`src/rtl/ram_arb_pkg.sv`:
```
// ram_arb_pkg: definitions shared by the two-client RAM arbiter.
//   num_clients : number of requesting clients (fixed at 2)
//   state_t     : arbiter FSM states (INIT = zero-fill sweep, RUN = arbitrate)
package ram_arb_pkg;

    localparam int num_clients = 2;

    typedef enum logic {
        INIT = 1'b0,
        RUN  = 1'b1
    } state_t;

endpackage

```
`src/rtl/ram_arb_rr.sv`:
```
// ram_arb_rr: 2-way round-robin grant with a one-bit priority pointer.
// Ports:
//   clk_i, reset_i : clock, asynchronous active-high reset (pointer -> client 0)
//   en_i           : grant enable; no grant is issued while low
//   elig_i         : per-client eligibility
//   gnt_o          : one-hot grant, or zero
module ram_arb_rr
    import ram_arb_pkg::*;
(
    input  logic                   clk_i,
    input  logic                   reset_i,
    input  logic                   en_i,
    input  logic [num_clients-1:0] elig_i,
    output logic [num_clients-1:0] gnt_o
);

    logic ptr_q;

    always_comb begin
        gnt_o = '0;
        if (en_i) begin
            if (elig_i[ptr_q]) begin
                gnt_o[ptr_q] = 1'b1;
            end else if (elig_i[~ptr_q]) begin
                gnt_o[~ptr_q] = 1'b1;
            end
        end
    end

    // After a grant the client that was not served becomes favoured.
    always_ff @(posedge clk_i or posedge reset_i) begin
        if (reset_i) begin
            ptr_q <= 1'b0;
        end else if (|gnt_o) begin
            ptr_q <= ~gnt_o[1];
        end
    end

endmodule

```
`src/rtl/ram_arb.sv`:
```
// ram_arb: arbitrates two clients onto one RAM write port and one RAM read
// port, and holds one read-response slot per client.
// Optional feature: define RAM_ARB_INIT_EN to zero-fill the whole RAM after
// reset (busy_o high, requests held off) before arbitration starts.
// Ports:
//   clk_i, reset_i              : clock, asynchronous active-high reset
//   req_valid_i/req_ready_o     : per-client request handshake
//   req_we_i                    : per-client op (1 = write, 0 = read)
//   req_addr_i, req_data_i      : per-client address / write data (client k in slice k)
//   rsp_valid_o/rsp_ready_i     : per-client read-response handshake
//   rsp_data_o                  : per-client read data
//   ram_wr_valid_o/addr_o/data_o: RAM write port
//   ram_rd_valid_o/addr_o       : RAM read port
//   ram_rd_data_i               : registered RAM read data (cycle after ram_rd_valid_o)
//   busy_o                      : high while the init sweep runs
//
// state | meaning
// INIT  | writing zero to one address per cycle, no grants
// RUN   | round-robin arbitration of client requests
module ram_arb
    import ram_arb_pkg::*;
#(
    parameter int  width_p = 8,
    parameter int  depth_p = 512,
    localparam int aw      = $clog2(depth_p)
) (
    input  logic                           clk_i,
    input  logic                           reset_i,
    input  logic [num_clients-1:0]         req_valid_i,
    output logic [num_clients-1:0]         req_ready_o,
    input  logic [num_clients-1:0]         req_we_i,
    input  logic [num_clients*aw-1:0]      req_addr_i,
    input  logic [num_clients*width_p-1:0] req_data_i,
    output logic [num_clients-1:0]         rsp_valid_o,
    input  logic [num_clients-1:0]         rsp_ready_i,
    output logic [num_clients*width_p-1:0] rsp_data_o,
    output logic                           ram_wr_valid_o,
    output logic [aw-1:0]                  ram_wr_addr_o,
    output logic [width_p-1:0]             ram_wr_data_o,
    output logic                           ram_rd_valid_o,
    output logic [aw-1:0]                  ram_rd_addr_o,
    input  logic [width_p-1:0]             ram_rd_data_i,
    output logic                           busy_o
);

    state_t                   state_q;
    logic [aw-1:0]            init_addr;
    logic [num_clients-1:0]   elig;
    logic [num_clients-1:0]   gnt;
    logic [num_clients-1:0]   rd_pend_q;
    logic [num_clients-1:0]   slot_v_q;
    logic [width_p-1:0]       slot_d_q [num_clients];
    logic                     run;
    logic                     sel;
    logic                     gnt_wr;
    logic                     gnt_rd;
    logic [aw-1:0]            sel_addr;
    logic [width_p-1:0]       sel_data;

`ifdef RAM_ARB_INIT_EN
    state_t        state_d;
    logic [aw-1:0] init_addr_q;

    always_ff @(posedge clk_i or posedge reset_i) begin
        if (reset_i) begin
            state_q     <= INIT;
            init_addr_q <= '0;
        end else begin
            state_q <= state_d;
            if (state_q == INIT) begin
                init_addr_q <= init_addr_q + aw'(1);
            end
        end
    end

    always_comb begin
        state_d = state_q;
        if (state_q == INIT && init_addr_q == aw'(depth_p - 1)) begin
            state_d = RUN;
        end
    end

    assign init_addr = init_addr_q;
    assign busy_o    = (state_q == INIT);
`else
    assign state_q   = RUN;
    assign init_addr = '0;
    assign busy_o    = 1'b0;
`endif

    assign run = (state_q == RUN) && !reset_i;

    // A read may only be granted when its slot is free by the next edge and no
    // earlier read is still on its way into the slot; otherwise the arriving
    // word would overwrite a response the client has not taken yet.
    always_comb begin
        elig = '0;
        for (int k = 0; k < num_clients; k++) begin
            elig[k] = req_valid_i[k] &
                      (req_we_i[k] | (~rd_pend_q[k] & (~slot_v_q[k] | rsp_ready_i[k])));
        end
    end

    ram_arb_rr u_rr (
        .clk_i   (clk_i),
        .reset_i (reset_i),
        .en_i    (run),
        .elig_i  (elig),
        .gnt_o   (gnt)
    );

    assign req_ready_o = gnt;
    assign sel         = gnt[1];
    assign sel_addr    = sel ? req_addr_i[2*aw-1:aw] : req_addr_i[aw-1:0];
    assign sel_data    = sel ? req_data_i[2*width_p-1:width_p] : req_data_i[width_p-1:0];
    assign gnt_wr      = |(gnt & req_we_i);
    assign gnt_rd      = |(gnt & ~req_we_i);

    always_comb begin
        ram_wr_valid_o = gnt_wr;
        ram_wr_addr_o  = sel_addr;
        ram_wr_data_o  = sel_data;
        if (state_q == INIT && !reset_i) begin
            ram_wr_valid_o = 1'b1;
            ram_wr_addr_o  = init_addr;
            ram_wr_data_o  = '0;
        end
    end

    assign ram_rd_valid_o = gnt_rd;
    assign ram_rd_addr_o  = sel_addr;

    // rd_pend marks the cycle the RAM word is on ram_rd_data_i; a fill wins
    // over an accept on the same edge.
    always_ff @(posedge clk_i or posedge reset_i) begin
        if (reset_i) begin
            rd_pend_q <= '0;
            slot_v_q  <= '0;
            for (int k = 0; k < num_clients; k++) begin
                slot_d_q[k] <= '0;
            end
        end else begin
            rd_pend_q <= gnt & ~req_we_i;
            for (int k = 0; k < num_clients; k++) begin
                if (rd_pend_q[k]) begin
                    slot_v_q[k] <= 1'b1;
                    slot_d_q[k] <= ram_rd_data_i;
                end else if (rsp_ready_i[k]) begin
                    slot_v_q[k] <= 1'b0;
                end
            end
        end
    end

    assign rsp_valid_o = slot_v_q;
    assign rsp_data_o  = {slot_d_q[1], slot_d_q[0]};

endmodule

```
`config.mk`:
```
export PLATFORM = asap7
export DESIGN_NAME = ram_arb
export DESIGN_NICKNAME = d
export VERILOG_FILES = /design/src/rtl/ram_arb_pkg.sv /design/src/rtl/ram_arb_rr.sv /design/src/rtl/ram_arb.sv
export SDC_FILE = /design/constraint.sdc
export NUM_CORES = 1
export LEC_CHECK = 0
export BUFFER_PORTS_ARGS = -buffer_cell BUFx2_ASAP7_75t_R
export CORE_MARGIN = 1
export CORE_UTILIZATION = 30
export CORNER = WC
export CTS_CLUSTER_DIAMETER = 30
export CTS_CLUSTER_SIZE = 25
export DETAILED_ROUTE_END_ITERATION = 16
export PLACE_DENSITY = 0.62
export SYNTH_ARGS = -nofsm -noshare
export SYNTH_HDL_FRONTEND = slang
export SYNTH_HIERARCHICAL = 1
export SYNTH_MINIMUM_KEEP_SIZE = 0
export SYNTH_SLANG_ARGS = --single-unit
```
`constraint.sdc`:
```
# times in ps, capacitances in fF
create_clock -name clk_i -period 380 [get_ports clk_i]
set_input_delay 19 -clock clk_i [delete_from_list [all_inputs] [get_ports clk_i]]
set_output_delay 19 -clock clk_i [all_outputs]
set_load 5 [all_outputs]
```
`asap7_excerpts/config.mk`:
```
# Some lines of asap7/config.mk
# A value set with ?= is a default, which the design's own settings replace.
export DONT_USE_CELLS          = *x1p*_ASAP7* *xp*_ASAP7*
export DONT_USE_CELLS          += SDF* ICG*
export PLACE_DENSITY ?= 0.60
export MIN_ROUTING_LAYER       ?= M2
export MIN_CLK_ROUTING_LAYER   ?= M4
export MAX_ROUTING_LAYER       ?= M7
```
`asap7_excerpts/tech.lef`:
```
# Some lines of asap7/lef/asap7_tech_1x_201209.lef
LAYER M2
  TYPE ROUTING ;
  DIRECTION HORIZONTAL ;
  WIDTH 0.018 ;
  PITCH 0.045 0.036 ;
END M2
LAYER M3
  TYPE ROUTING ;
  DIRECTION VERTICAL ;
  PITCH 0.036 ;
  WIDTH 0.018 ;
END M3
LAYER M4
  TYPE ROUTING ;
  DIRECTION HORIZONTAL ;
  PITCH 0.048 ;
  WIDTH 0.024 ;
END M4
LAYER M5
  TYPE ROUTING ;
  DIRECTION VERTICAL ;
  PITCH 0.048 ;
  WIDTH 0.024 ;
END M5
LAYER M6
  TYPE ROUTING ;
  DIRECTION HORIZONTAL ;
  PITCH 0.064 ;
  WIDTH 0.032 ;
END M6
LAYER M7
  TYPE ROUTING ;
  DIRECTION VERTICAL ;
  PITCH 0.064 ;
  WIDTH 0.032 ;
  TYPE ROUTING ;
  DIRECTION VERTICAL ;
END M7
# Some lines of asap7/lef/asap7sc7p5t_28_R_1x_220121a.lef
SITE asap7sc7p5t
  CLASS CORE ;
  SIZE 0.054 BY 0.270 ;
END asap7sc7p5t
```
`asap7_excerpts/setRC.tcl`:
```
# Some lines of asap7/setRC.tcl
# Resistance in kohm and capacitance in fF, per um of wire. Final timing uses extracted values instead.
set_layer_rc -layer M2 -resistance 4.62311E-02 -capacitance 1.84542E-01
set_layer_rc -layer M3 -resistance 3.63251E-02 -capacitance 1.53955E-01
set_layer_rc -layer M4 -resistance 2.03083E-02 -capacitance 1.89434E-01
set_layer_rc -layer M5 -resistance 1.93005E-02 -capacitance 1.71593E-01
set_layer_rc -layer M6 -resistance 1.18619E-02 -capacitance 1.76146E-01
set_layer_rc -layer M7 -resistance 1.25311E-02 -capacitance 1.47030E-01
set_wire_rc -signal -resistance 3.23151E-02 -capacitance 1.73323E-01
set_wire_rc -clock -resistance 5.13971E-02 -capacitance 1.44549E-01
```
`asap7_excerpts/cells.lib`:
```
/* Excerpt of the cell library that the flow read, with its values unchanged. It holds, for a
   selection of cell families, the type with the most total area after synthesis. Some cells of the
   worst setup path after layout are included. Delay tables are given for some arcs of that path,
   cut to the rows and columns near its slews and loads. All files have the units and conditions of
   the first. Everything else is left out. */
/* asap7/lib/NLDM/asap7sc7p5t_AO_RVT_SS_nldm_211120.lib.gz */
library (asap7sc7p5t_AO_RVT_SS_nldm_211120) {
  delay_model : table_lookup;
  capacitive_load_unit (1,ff);
  leakage_power_unit : "1pW";
  time_unit : "1ps";
  voltage_unit : "1V";
  input_threshold_pct_fall : 50;
  input_threshold_pct_rise : 50;
  nom_temperature : 100;
  nom_voltage : 0.63;
  output_threshold_pct_fall : 50;
  output_threshold_pct_rise : 50;
  slew_lower_threshold_pct_fall : 10;
  slew_lower_threshold_pct_rise : 10;
  slew_upper_threshold_pct_fall : 90;
  slew_upper_threshold_pct_rise : 90;
  operating_conditions (PVT_0P63V_100C) {
    process : 1;
    temperature : 100;
    voltage : 0.63;
  }
  lu_table_template (delay_template_7x7_x1) {
    variable_1 : input_net_transition;
    variable_2 : total_output_net_capacitance;
  }
  cell (AO21x1_ASAP7_75t_R) {
    area : 0.08748;
    leakage_power () {
      value : 1595.57;
    }
    pin (Y) {
      direction : output;
      function : "(A1 * A2) + (B)";
    }
    pin (A1) {
      direction : input;
      capacitance : 0.514506;
      rise_capacitance : 0.514506;
      fall_capacitance : 0.50706;
    }
    pin (A2) {
      direction : input;
      capacitance : 0.528252;
      rise_capacitance : 0.528014;
      fall_capacitance : 0.528252;
    }
    pin (B) {
      direction : input;
      capacitance : 0.529141;
      rise_capacitance : 0.525341;
      fall_capacitance : 0.529141;
    }
  }
  cell (AOI21x1_ASAP7_75t_R) {
    area : 0.11664;
    pin (Y) {
      direction : output;
      function : "(!A1 * !B) + (!A2 * !B)";
      timing () {
        related_pin : "A2";
        timing_sense : negative_unate;
        timing_type : combinational;
        cell_fall (delay_template_7x7_x1) {
          index_1 ("40, 80");
          index_2 ("1.44, 2.88, 5.76");
          values ( \
            "22.541, 29.6529, 42.3561", \
            "29.4276, 37.9724, 52.5828" \
          );
        }
      }
    }
    pin (A1) {
      direction : input;
      capacitance : 1.02945;
      rise_capacitance : 1.02081;
      fall_capacitance : 1.02945;
    }
    pin (A2) {
      direction : input;
      capacitance : 0.885352;
      rise_capacitance : 0.885352;
      fall_capacitance : 0.883103;
    }
    pin (B) {
      direction : input;
      capacitance : 1.06635;
      rise_capacitance : 1.06635;
      fall_capacitance : 1.06424;
    }
  }
}
/* asap7/lib/NLDM/asap7sc7p5t_INVBUF_RVT_SS_nldm_220122.lib.gz */
library (asap7sc7p5t_INVBUF_RVT_SS_nldm_211120) {
  lu_table_template (delay_template_7x7_x1) {
    variable_1 : input_net_transition;
    variable_2 : total_output_net_capacitance;
  }
  cell (BUFx3_ASAP7_75t_R) {
    area : 0.08748;
    pin (Y) {
      direction : output;
      function : "A";
      timing () {
        related_pin : "A";
        timing_sense : positive_unate;
        timing_type : combinational;
        cell_fall (delay_template_7x7_x1) {
          index_1 ("10, 20, 40");
          index_2 ("2.88, 5.76, 11.52");
          values ( \
            "29.8185, 35.4588, 45.4512", \
            "33.4763, 39.1304, 49.1311", \
            "40.4033, 46.0787, 56.0753" \
          );
        }
      }
    }
    pin (A) {
      direction : input;
      capacitance : 0.587707;
      rise_capacitance : 0.587656;
      fall_capacitance : 0.587707;
    }
  }
  cell (INVx6_ASAP7_75t_R) {
    area : 0.11664;
    pin (Y) {
      direction : output;
      function : "!A";
      timing () {
        related_pin : "A";
        timing_sense : negative_unate;
        timing_type : combinational;
        cell_fall (delay_template_7x7_x1) {
          index_1 ("40, 80, 160");
          index_2 ("5.76, 11.52, 23.04");
          values ( \
            "19.4705, 26.2577, 36.5412", \
            "26.1943, 35.9227, 49.9347", \
            "35.3353, 49.0932, 68.8849" \
          );
        }
      }
    }
    pin (A) {
      direction : input;
      capacitance : 3.23191;
      rise_capacitance : 3.23191;
      fall_capacitance : 3.22813;
    }
  }
}
/* asap7/lib/NLDM/asap7sc7p5t_OA_RVT_SS_nldm_211120.lib.gz */
library (asap7sc7p5t_OA_RVT_SS_nldm_211120) {
  lu_table_template (delay_template_7x7_x1) {
    variable_1 : input_net_transition;
    variable_2 : total_output_net_capacitance;
  }
  cell (OA21x2_ASAP7_75t_R) {
    area : 0.10206;
    leakage_power () {
      value : 2495.68;
    }
    pin (Y) {
      direction : output;
      function : "(A1 * B) + (A2 * B)";
    }
    pin (A1) {
      direction : input;
      capacitance : 0.513005;
      rise_capacitance : 0.508331;
      fall_capacitance : 0.513005;
    }
    pin (A2) {
      direction : input;
      capacitance : 0.542924;
      rise_capacitance : 0.542924;
      fall_capacitance : 0.542145;
    }
    pin (B) {
      direction : input;
      capacitance : 0.531608;
      rise_capacitance : 0.531608;
      fall_capacitance : 0.525547;
    }
  }
  cell (OAI21x1_ASAP7_75t_R) {
    area : 0.11664;
    pin (Y) {
      direction : output;
      function : "(!A1 * !A2) + (!B)";
      timing () {
        related_pin : "A2";
        timing_sense : negative_unate;
        timing_type : combinational;
        cell_rise (delay_template_7x7_x1) {
          index_1 ("40, 80");
          index_2 ("1.44, 2.88, 5.76");
          values ( \
            "28.2691, 37.8724, 56.1437", \
            "35.1494, 46.5346, 66.335" \
          );
        }
      }
    }
    pin (A1) {
      direction : input;
      capacitance : 1.02824;
      rise_capacitance : 1.02824;
      fall_capacitance : 1.01848;
    }
    pin (A2) {
      direction : input;
      capacitance : 0.874367;
      rise_capacitance : 0.874367;
      fall_capacitance : 0.872499;
    }
    pin (B) {
      direction : input;
      capacitance : 1.16756;
      rise_capacitance : 1.16664;
      fall_capacitance : 1.16756;
    }
  }
}
/* asap7/lib/NLDM/asap7sc7p5t_SEQ_RVT_SS_nldm_220123.lib */
library (asap7sc7p5t_SEQ_RVT_SS_nldm_220123) {
  lu_table_template (delay_template_7x7) {
    variable_1 : input_net_transition;
    variable_2 : total_output_net_capacitance;
  }
  cell (DFFASRHQNx1_ASAP7_75t_R) {
    area : 0.37908;
    leakage_power () {
      value : 4004.39;
    }
    pin (QN) {
      direction : output;
      function : "IQN";
      timing () {
        related_pin : "CLK";
        timing_sense : non_unate;
        timing_type : rising_edge;
        cell_fall (delay_template_7x7) {
          index_1 ("20, 40, 80");
          index_2 ("1.44, 2.88");
          values ( \
            "95.2297, 109.433", \
            "102.134, 116.347", \
            "113.186, 127.4" \
          );
        }
      }
    }
    pin (CLK) {
      direction : input;
      capacitance : 0.433982;
      rise_capacitance : 0.433982;
      fall_capacitance : 0.433396;
    }
    pin (D) {
      direction : input;
      capacitance : 0.527811;
      rise_capacitance : 0.527811;
      fall_capacitance : 0.521693;
    }
    pin (RESETN) {
      direction : input;
      capacitance : 0.704025;
      rise_capacitance : 0.704025;
      fall_capacitance : 0.701066;
    }
    pin (SETN) {
      direction : input;
      capacitance : 1.02641;
      rise_capacitance : 1.02641;
      fall_capacitance : 1.0259;
    }
    ff (IQN,IQNN) {
      clear : "!SETN";
      clocked_on : "CLK";
      next_state : "!D";
      preset : "!RESETN";
    }
  }
}
/* asap7/lib/NLDM/asap7sc7p5t_SIMPLE_RVT_SS_nldm_211120.lib.gz */
library (asap7sc7p5t_SIMPLE_RVT_SS_nldm_211120) {
  lu_table_template (delay_template_7x7_x1) {
    variable_1 : input_net_transition;
    variable_2 : total_output_net_capacitance;
  }
  cell (AND2x2_ASAP7_75t_R) {
    area : 0.08748;
    leakage_power () {
      value : 2258.46;
    }
    pin (Y) {
      direction : output;
      function : "(A * B)";
    }
    pin (A) {
      direction : input;
      capacitance : 0.447496;
      rise_capacitance : 0.447496;
      fall_capacitance : 0.437154;
    }
    pin (B) {
      direction : input;
      capacitance : 0.490388;
      rise_capacitance : 0.489888;
      fall_capacitance : 0.490388;
    }
  }
  cell (AND3x4_ASAP7_75t_R) {
    area : 0.20412;
    pin (Y) {
      direction : output;
      function : "(A * B * C)";
      timing () {
        related_pin : "A";
        timing_sense : positive_unate;
        timing_type : combinational;
        cell_rise (delay_template_7x7_x1) {
          index_1 ("40, 80, 160");
          index_2 ("5.76, 11.52");
          values ( \
            "53.5796, 64.6785", \
            "63.645, 74.8186", \
            "77.2831, 88.5076" \
          );
        }
      }
    }
    pin (A) {
      direction : input;
      capacitance : 0.929651;
      rise_capacitance : 0.929185;
      fall_capacitance : 0.929651;
    }
    pin (B) {
      direction : input;
      capacitance : 0.88764;
      rise_capacitance : 0.88764;
      fall_capacitance : 0.854746;
    }
    pin (C) {
      direction : input;
      capacitance : 0.919501;
      rise_capacitance : 0.919501;
      fall_capacitance : 0.884543;
    }
  }
  cell (NAND2x1_ASAP7_75t_R) {
    area : 0.08748;
    leakage_power () {
      value : 1019.9;
    }
    pin (Y) {
      direction : output;
      function : "(!A) + (!B)";
      timing () {
        related_pin : "B";
        timing_sense : negative_unate;
        timing_type : combinational;
        cell_rise (delay_template_7x7_x1) {
          index_1 ("10, 20, 40, 80");
          index_2 ("2.88, 5.76, 11.52");
          values ( \
            "28.3629, 46.9443, 83.8282", \
            "31.8669, 50.5575, 87.4359", \
            "39.2225, 57.8283, 94.6082", \
            "52.6255, 72.7843, 109.539" \
          );
        }
      }
    }
    pin (A) {
      direction : input;
      capacitance : 0.924899;
      rise_capacitance : 0.924899;
      fall_capacitance : 0.89242;
    }
    pin (B) {
      direction : input;
      capacitance : 0.924444;
      rise_capacitance : 0.924352;
      fall_capacitance : 0.924444;
    }
  }
}
```
# --- Word-level counts from Yosys, hierarchy flattened ---
# Cells that the tools add are included.
word_totals:
  romBits: 0
  inputBits: 50
  memories: 0
  ram_bits: 0
  output_inout_bits: 49
  wordCells: 51
  latch_bits: 0
  reg_bits: 21
classes:
  magnitude_cmp: 4
  div_mod_pow: 0
  n_reduce_logical: 7
  n_eq_ne: 0
  mul: 0
  shift: 0
  n_mux: 17
  n_addsub: 0
  bitwise_logic: 17
op_table:
  columns: ["cell", "n"]
  rows:
  - ["$mux W1", 10]
  - ["$mux W9", 1]
  - ["$mux W8", 1]
  - ["$mux W2", 3]
  - ["$not A1 Y1", 6]
  - ["$reduce_or A2 Y1", 3]
  - ["$and A1 B1 Y1", 4]
  - ["$and A2 B2 Y2", 2]
  - ["$lt A1 B2 Y1 const B", 2]
  - ["$or A1 B1 Y1", 4]
  - ["$reduce_bool A2 Y1", 2]
  - ["$demux W1 S1", 2]
  - ["$ge A1 B1 Y1 const B", 2]
  - ["$logic_and A1 B1 Y1", 2]
  - ["$not A2 Y2", 1]

# --- Longest topological paths before layout ---
logic_depth:
  depth_word: 12
  mapped_depth: 9
  depth_no_buf: 6

# --- By module ---
# Netlist, hierarchy kept.
modules_own_cells:
  columns: ["mod", "area_each_um2", "cells_per_inst", "instances", "seq_area_each_um2"]
  rows:
  - ["ram_arb", 17.890, 137, 1, 7.582]
  - ["ram_arb_rr", 1.108, 10, 1, 0.379]

# --- Worst setup path after synthesis ---
# Ideal clock, no wire load.
synth_path:
  kind: "reg2out"
  from: "reg rd_pend_q[0]"
  to: "out ram_wr_addr_o[0]"
  required_time_ps: 361.0
  stages_incl_launch_ff: 10
  path_buffers: 3
  t_arrival_ps: 451.6
  slack_ps: -90.6
  cell_sequence: "DFFASRHQNx1 > BUFx12f > OAI21x1 > AOI21x1 > NAND2x1 > AND3x2 > BUFx6f > AND2x2 > AO21x1 > BUFx2"
synth_between:
  elab_chain_len: 10
  elab_cells_between_ends: 12
  classes_between: "8 x mux; 4 x bitwise"
synth_lines:
  columns: ["element", "line_no", "rtl"]
  rows:
  - ["start: declaration", "ram_arb.sv:50", "logic [num_clients-1:0] rd_pend_q;"]
  - ["start signal: assignment", "ram_arb.sv:143", "rd_pend_q <= gnt & ~req_we_i;"]
  - ["$not A1 Y1 (*)", "ram_arb.sv:100", "(req_we_i[k] | (~rd_pend_q[k] & (~slot_v_q[k] | rsp_ready_i[k])));"]
  - ["$and A1 B1 Y1 (*)", "ram_arb.sv:100", null]
  - ["$or A1 B1 Y1 (*)", "ram_arb.sv:100", null]
  - ["$and A1 B1 Y1 (*)", "ram_arb.sv:99", "elig[k] = req_valid_i[k] &"]
  - ["via elig[0]", "ram_arb.sv:48", "logic [num_clients-1:0] elig;"]
  - ["$mux W1 (not written as such) (2 in a row)", "ram_arb_rr.sv:24", "end else if (elig_i[~ptr_q]) begin"]
  - ["$mux W2", "ram_arb_rr.sv:24", null]
  - ["$mux W2 (*)", "ram_arb_rr.sv:22", "if (elig_i[ptr_q]) begin"]
  - ["$mux W2 (*)", "ram_arb_rr.sv:21", "if (en_i) begin"]
  - ["via req_ready_o[1]", "ram_arb.sv:30", "output logic [num_clients-1:0] req_ready_o,"]
  - ["$mux W9 (*)", "ram_arb.sv:114", "assign sel_addr = sel ? req_addr_i[2*aw-1:aw] : req_addr_i[aw-1:0];"]
  - ["end: declaration", "ram_arb.sv:38", "output logic [aw-1:0] ram_wr_addr_o,"]
# Mark *: on every way through the listed nets, which the timed path passes. The rest lies on a longest branch. The select of a mux whose other input is x is not followed.

# --- Final worst setup path ---
layout_path:
  from: "reg slot_v_q[0], in the netlist rsp_valid_o[0]"
  to: "out ram_wr_addr_o[3]"
layout_between:
  elab_chain_len: 11
  elab_cells_between_ends: 13
  classes_between: "8 x mux; 5 x bitwise"
layout_lines:
  columns: ["element", "line_no", "rtl"]
  rows:
  - ["start: declaration", "ram_arb.sv:51", "logic [num_clients-1:0] slot_v_q;"]
  - ["start signal: assignment", "ram_arb.sv:138", "slot_v_q <= '0;"]
  - ["start signal: indexed assignment", "ram_arb.sv:146", "slot_v_q[k] <= 1'b1;"]
  - ["start signal: indexed assignment", "ram_arb.sv:149", "slot_v_q[k] <= 1'b0;"]
  - ["$not A1 Y1 (*)", "ram_arb.sv:100", null]
  - ["$or A1 B1 Y1 (*)", "ram_arb.sv:100", null]
  - ["$and A1 B1 Y1 (*)", "ram_arb.sv:100", null]
  - ["$or A1 B1 Y1 (*)", "ram_arb.sv:100", null]
  - ["$and A1 B1 Y1 (*)", "ram_arb.sv:99", null]
  - ["via elig[0]", "ram_arb.sv:48", null]
  - ["$mux W1 (not written as such) (2 in a row)", "ram_arb_rr.sv:24", null]
  - ["$mux W2", "ram_arb_rr.sv:24", null]
  - ["$mux W2 (*)", "ram_arb_rr.sv:22", null]
  - ["$mux W2 (*)", "ram_arb_rr.sv:21", null]
  - ["$mux W9 (*)", "ram_arb.sv:114", null]
# Marks and branches as above.

# --- The excerpt's cells in the synthesized netlist ---
synth_cell_usage:
  columns: ["cell", "n", "area_um2"]
  rows:
  - ["DFFASRHQNx1", 21, 7.961]
  - ["AND2x2", 20, 1.750]
  - ["OA21x2", 17, 1.735]
  - ["NAND2x1", 17, 1.487]
  - ["AO21x1", 16, 1.400]
  - ["AOI21x1", 3, 0.350]
  - ["OAI21x1", 2, 0.233]
  - ["other types (10)", 51, 4.082]
  - ["all cells", 147, 18.998]

# --- Worst setup path after layout, arc by arc ---
# With extracted wires. A load is pins plus wire; the timer also models wire resistance, so a delay can differ from the table's value at that load.
layout_path_start:
  kind: "reg2out"
  launch_clock_arrival_ps: 66.6
layout_path_arcs:
  columns: ["cell", "pins", "edges", "input_wire_delay_ps", "in_slew_ps", "output_load_fF", "arc_delay_ps", "out_arrival_ps"]
  rows:
  - ["DFFASRHQNx1", "CLK->QN", "rise->fall", 0.0, 50.6, 1.47, 105.4, 172.0]
  - ["OAI21x1", "A2->Y", "fall->rise", 0.1, 44.8, 1.78, 31.3, 203.4]
  - ["AOI21x1", "A2->Y", "rise->fall", 0.3, 41.1, 1.56, 23.3, 226.9]
  - ["NAND2x1", "B->Y", "fall->rise", 0.2, 27.1, 3.19, 36.3, 263.4]
  - ["AND3x4", "A->Y", "rise->rise", 0.2, 61.1, 8.84, 63.8, 327.4]
  - ["INVx6", "A->Y", "rise->fall", 2.7, 46.9, 5.92, 20.6, 350.6]
  - ["AO21x2", "A1->Y", "fall->fall", 0.5, 22.0, 1.56, 42.0, 393.1]
  - ["BUFx3", "A->Y", "fall->fall", 0.1, 18.4, 5.31, 37.3, 430.5]
layout_path_end:
  t_arrival_ps: 431.2
  required_time_ps: 361.0
  slack_ps: -70.2

==> impl_metrics.tcl <==
set metrics [dict create \
    via_per_inst 4.908 \
    crit_type "reg -> out" \
    worstPathRequired_ps 361 \
    synth.area.top_cells "DFFASRHQNx1 42%, AND2x2 9.2%, OA21x2 9.1%, NAND2x1 7.8%, AO21x1 7.4%" \
    tritoncts "built" \
    max-vdd-ir-drop_mv 1.242 \
    seq_area_frac_synth 0.4190 \
    fp.dieW_um 9.957 \
    dp_hpwl_um 372.8 \
    n_antenna_cell 0 \
    vias 1654 \
    ant_nets 0 \
    synth_area_per_cell_um2 0.1292 \
    rsz0062_at_grt "true" \
    hp-class "in -> reg" \
    finish.cell_count_without_fillers 337 \
    path_max_fanout 9 \
    synth.distinct_cells 17 \
    route.detailed.drc 0 \
    worst_pin_slew_ps 139.0 \
    critPathSlowestCell "DFFASRHQNx1" \
    reg2reg_depth 5 \
    violations "setup timing" \
    setup.worst_path.end "ram_wr_addr_o[3]" \
    grt.busiest_layer "M3" \
    die_y_um 9.957 \
    m4_usage 0.06328 \
    initial_core_util 0.3077 \
    layout-drive-gt1-share 0.6452 \
    period_share 1.185 \
    dr.pass1.iters 3 \
    skew_ps 5.664 \
    max_stage_delay_ps 105 \
    synth_area_um2 19.00 \
    io_pins 99 \
    yosysWarnings 33 \
    drt_first_iter_violations 21 \
    clk_pin_slew_ps 51 \
    area_delta_synth_final_pct 56.94 \
    dp_cells 311 \
    synth.largest_area_cell "DFFASRHQNx1" \
    cp_cell_sequence "OAI21x1, AOI21x1, NAND2x1, AND3x4, INVx6, AO21x2, BUFx3" \
    cts.sinks 21 \
    cts_buffers 3 \
    track_usage 0.05817 \
    htree_num_levels 1 \
    cts_buffer_depth 2 \
    grt-ovfl-total 0 \
    dp_slack_ps -6.449 \
    portBuffers 97 \
    cp-startpoint "rsp_valid_o[0]" \
    wl_per_cell_um 1.350 \
    drv_cap 0 \
    gr-usage-m3 0.1055 \
    synth_top_area_frac 0.4190 \
    grt_pass1_wl_um 747 \
    core-area_um2 61.73 \
    rr_startpoint "rsp_valid_o[0]" \
    slew_violations 0 \
    period_needed_ps 450.2 \
    clk_latency_ps 67 \
    place_congestion 0.5927 \
    die_area_um2 99.14 \
    power_density_nw_per_um2 6834 \
    reg2reg_slack_ps 69 \
    setup_ws_ps -70.20 \
    run_status "finished, violations left" \
    setup_tns_ps -1875 \
    clockRootBuffer "BUFx2" \
    slew_headroom 0.5657 \
    ys_ff_latch 21 \
    setup_viol 29 \
    fin_nets 330 \
    grt_pass1_vias 1727 \
    grt_max_degree 22 \
    rows 29 \
    r2r-end "rd_pend_q[1]" \
    worstPathArrival_ps 431 \
    routed_wl_um 455 \
    fmax_mhz 2221 \
    start_kind "flop" \
    synthCells 147 \
    grt_util_m2 0.1009 \
    p_total_mw 0.2038 \
    holdWs_ps 4.777 \
    leakagePower_nw 321.9 \
    cp-end-kind "output port" \
    hold_viol 0 \
]
## worst min-delay path by stage
stage | start | end | slack (ps) | cells past startpoint
5_1_grt | ram_rd_data_i[2] | rsp_data_o[10] | 0.7 | 3
4_1_cts | rsp_ready_i[0] | rsp_valid_o[0] | 2 | 4
3_5_place_dp | reset_i | u_rr/ptr_q | 28 | 2
6_report | ram_rd_data_i[2] | rsp_data_o[2] | 5 | 3
3_3_place_gp | reset_i | u_rr/ptr_q | 27 | 2
2_1_floorplan | reset_i | u_rr/ptr_q | -3 | 1
## metal layers
layer	share of wire	wire length (µm)
M2	0.31	143
M3	0.41	187
M4	0.22	102
M5	0.046	21
M6	0	0
M7	0	0
## synth_stat cells
cell type and instances:
BUFx12f 4, AND3x2 1, AOI21x1 3, DFFASRHQNx1 21, INVx3 1, OA21x2 17
TIELOx1 1, TIEHIx1 2, OAI21x1 2, BUFx6f 3, NAND2x1 17, BUFx2 10
AO22x1 2, AO21x2 2, AO21x1 16, AND2x2 20, INVx1 25
## registers in the layout, summed over array words and instances, names as in the netlist
name / flops
rd_pend_q: 2
rsp_data_o: 16
rsp_valid_o: 2
u_rr/ptr_q: 1
## power breakdown
| part | total [mW] | internal (mW) | leakage (nW) | switching (mW) |
|---|---|---|---|---|
| Clock | 0.0225 | 0.00835 | 3.77 | 0.0141 |
| Combinational | 0.111 | 0.0494 | 266 | 0.0615 |
| Sequential | 0.0701 | 0.0618 | 52.6 | 0.00826 |
| Total | 0.204 | 0.120 | 322 | 0.0839 |
## per-stage QoR
stage	instance area (µm²)	util
global route	29.82	0.4830
floorplan	20.69	-
global placement	27.12	0.4393
finish	29.82	0.4830
detailed placement	27.12	0.4393
CTS	29.82	0.4830
## cells in the final DEF, fill, tap and decap left out, drive strengths merged
cell type    n
BUF        127
TIELO        1
INV         27
AO22         2
AND3         3
OA21        17
NAND2       17
AND2        20
TIEHI       21
AO21        18
OAI21        2
AOI21        3
DFFASRHQN   21
## layout make-up
cell class | count | area, µm²
Clock buffer | 4 | 0.2916
Timing Repair Buffer | 123 | 9.550
Tie cell | 22 | 0.9623
Tap cell | 58 | 1.691
Multi-Input combinational cell | 82 | 8.048
Inverter | 26 | 1.225
Sequential cell | 21 | 7.961
Fill cell | 353 | 31.92
Timing Repair inverter | 1 | 0.08748
## kinds of logic (layout without fill, tap and decap cells)
family                 after synthesis  count (layout)  synth area share
AOI/OAI and AO/OA                   42              42            0.2203
DFF                                 21              21            0.4190
other                                3              22          0.006907
and+or+nand+nor                     38              40            0.1757
buffers and inverters               43             154            0.1781
## critical path: cells and delay by family (launching register included)
kind | cells | cell delay [ps]
flops | 1 | 105
simple gates | 2 | 100
compound gates | 3 | 97
buf+inv | 2 | 58
## repair_timing
item | CTS | global route
hold endpoints to repair | 21 | 0
gates resized for setup | 40 | 0
pin swaps | 12 | 3
endpoints found under the setup margin | 30 | 30
setup buffers | 2 | 0
gates cloned | 3 | 0
hold buffers | 17 | 0
(Power assumes the default switching activity.)
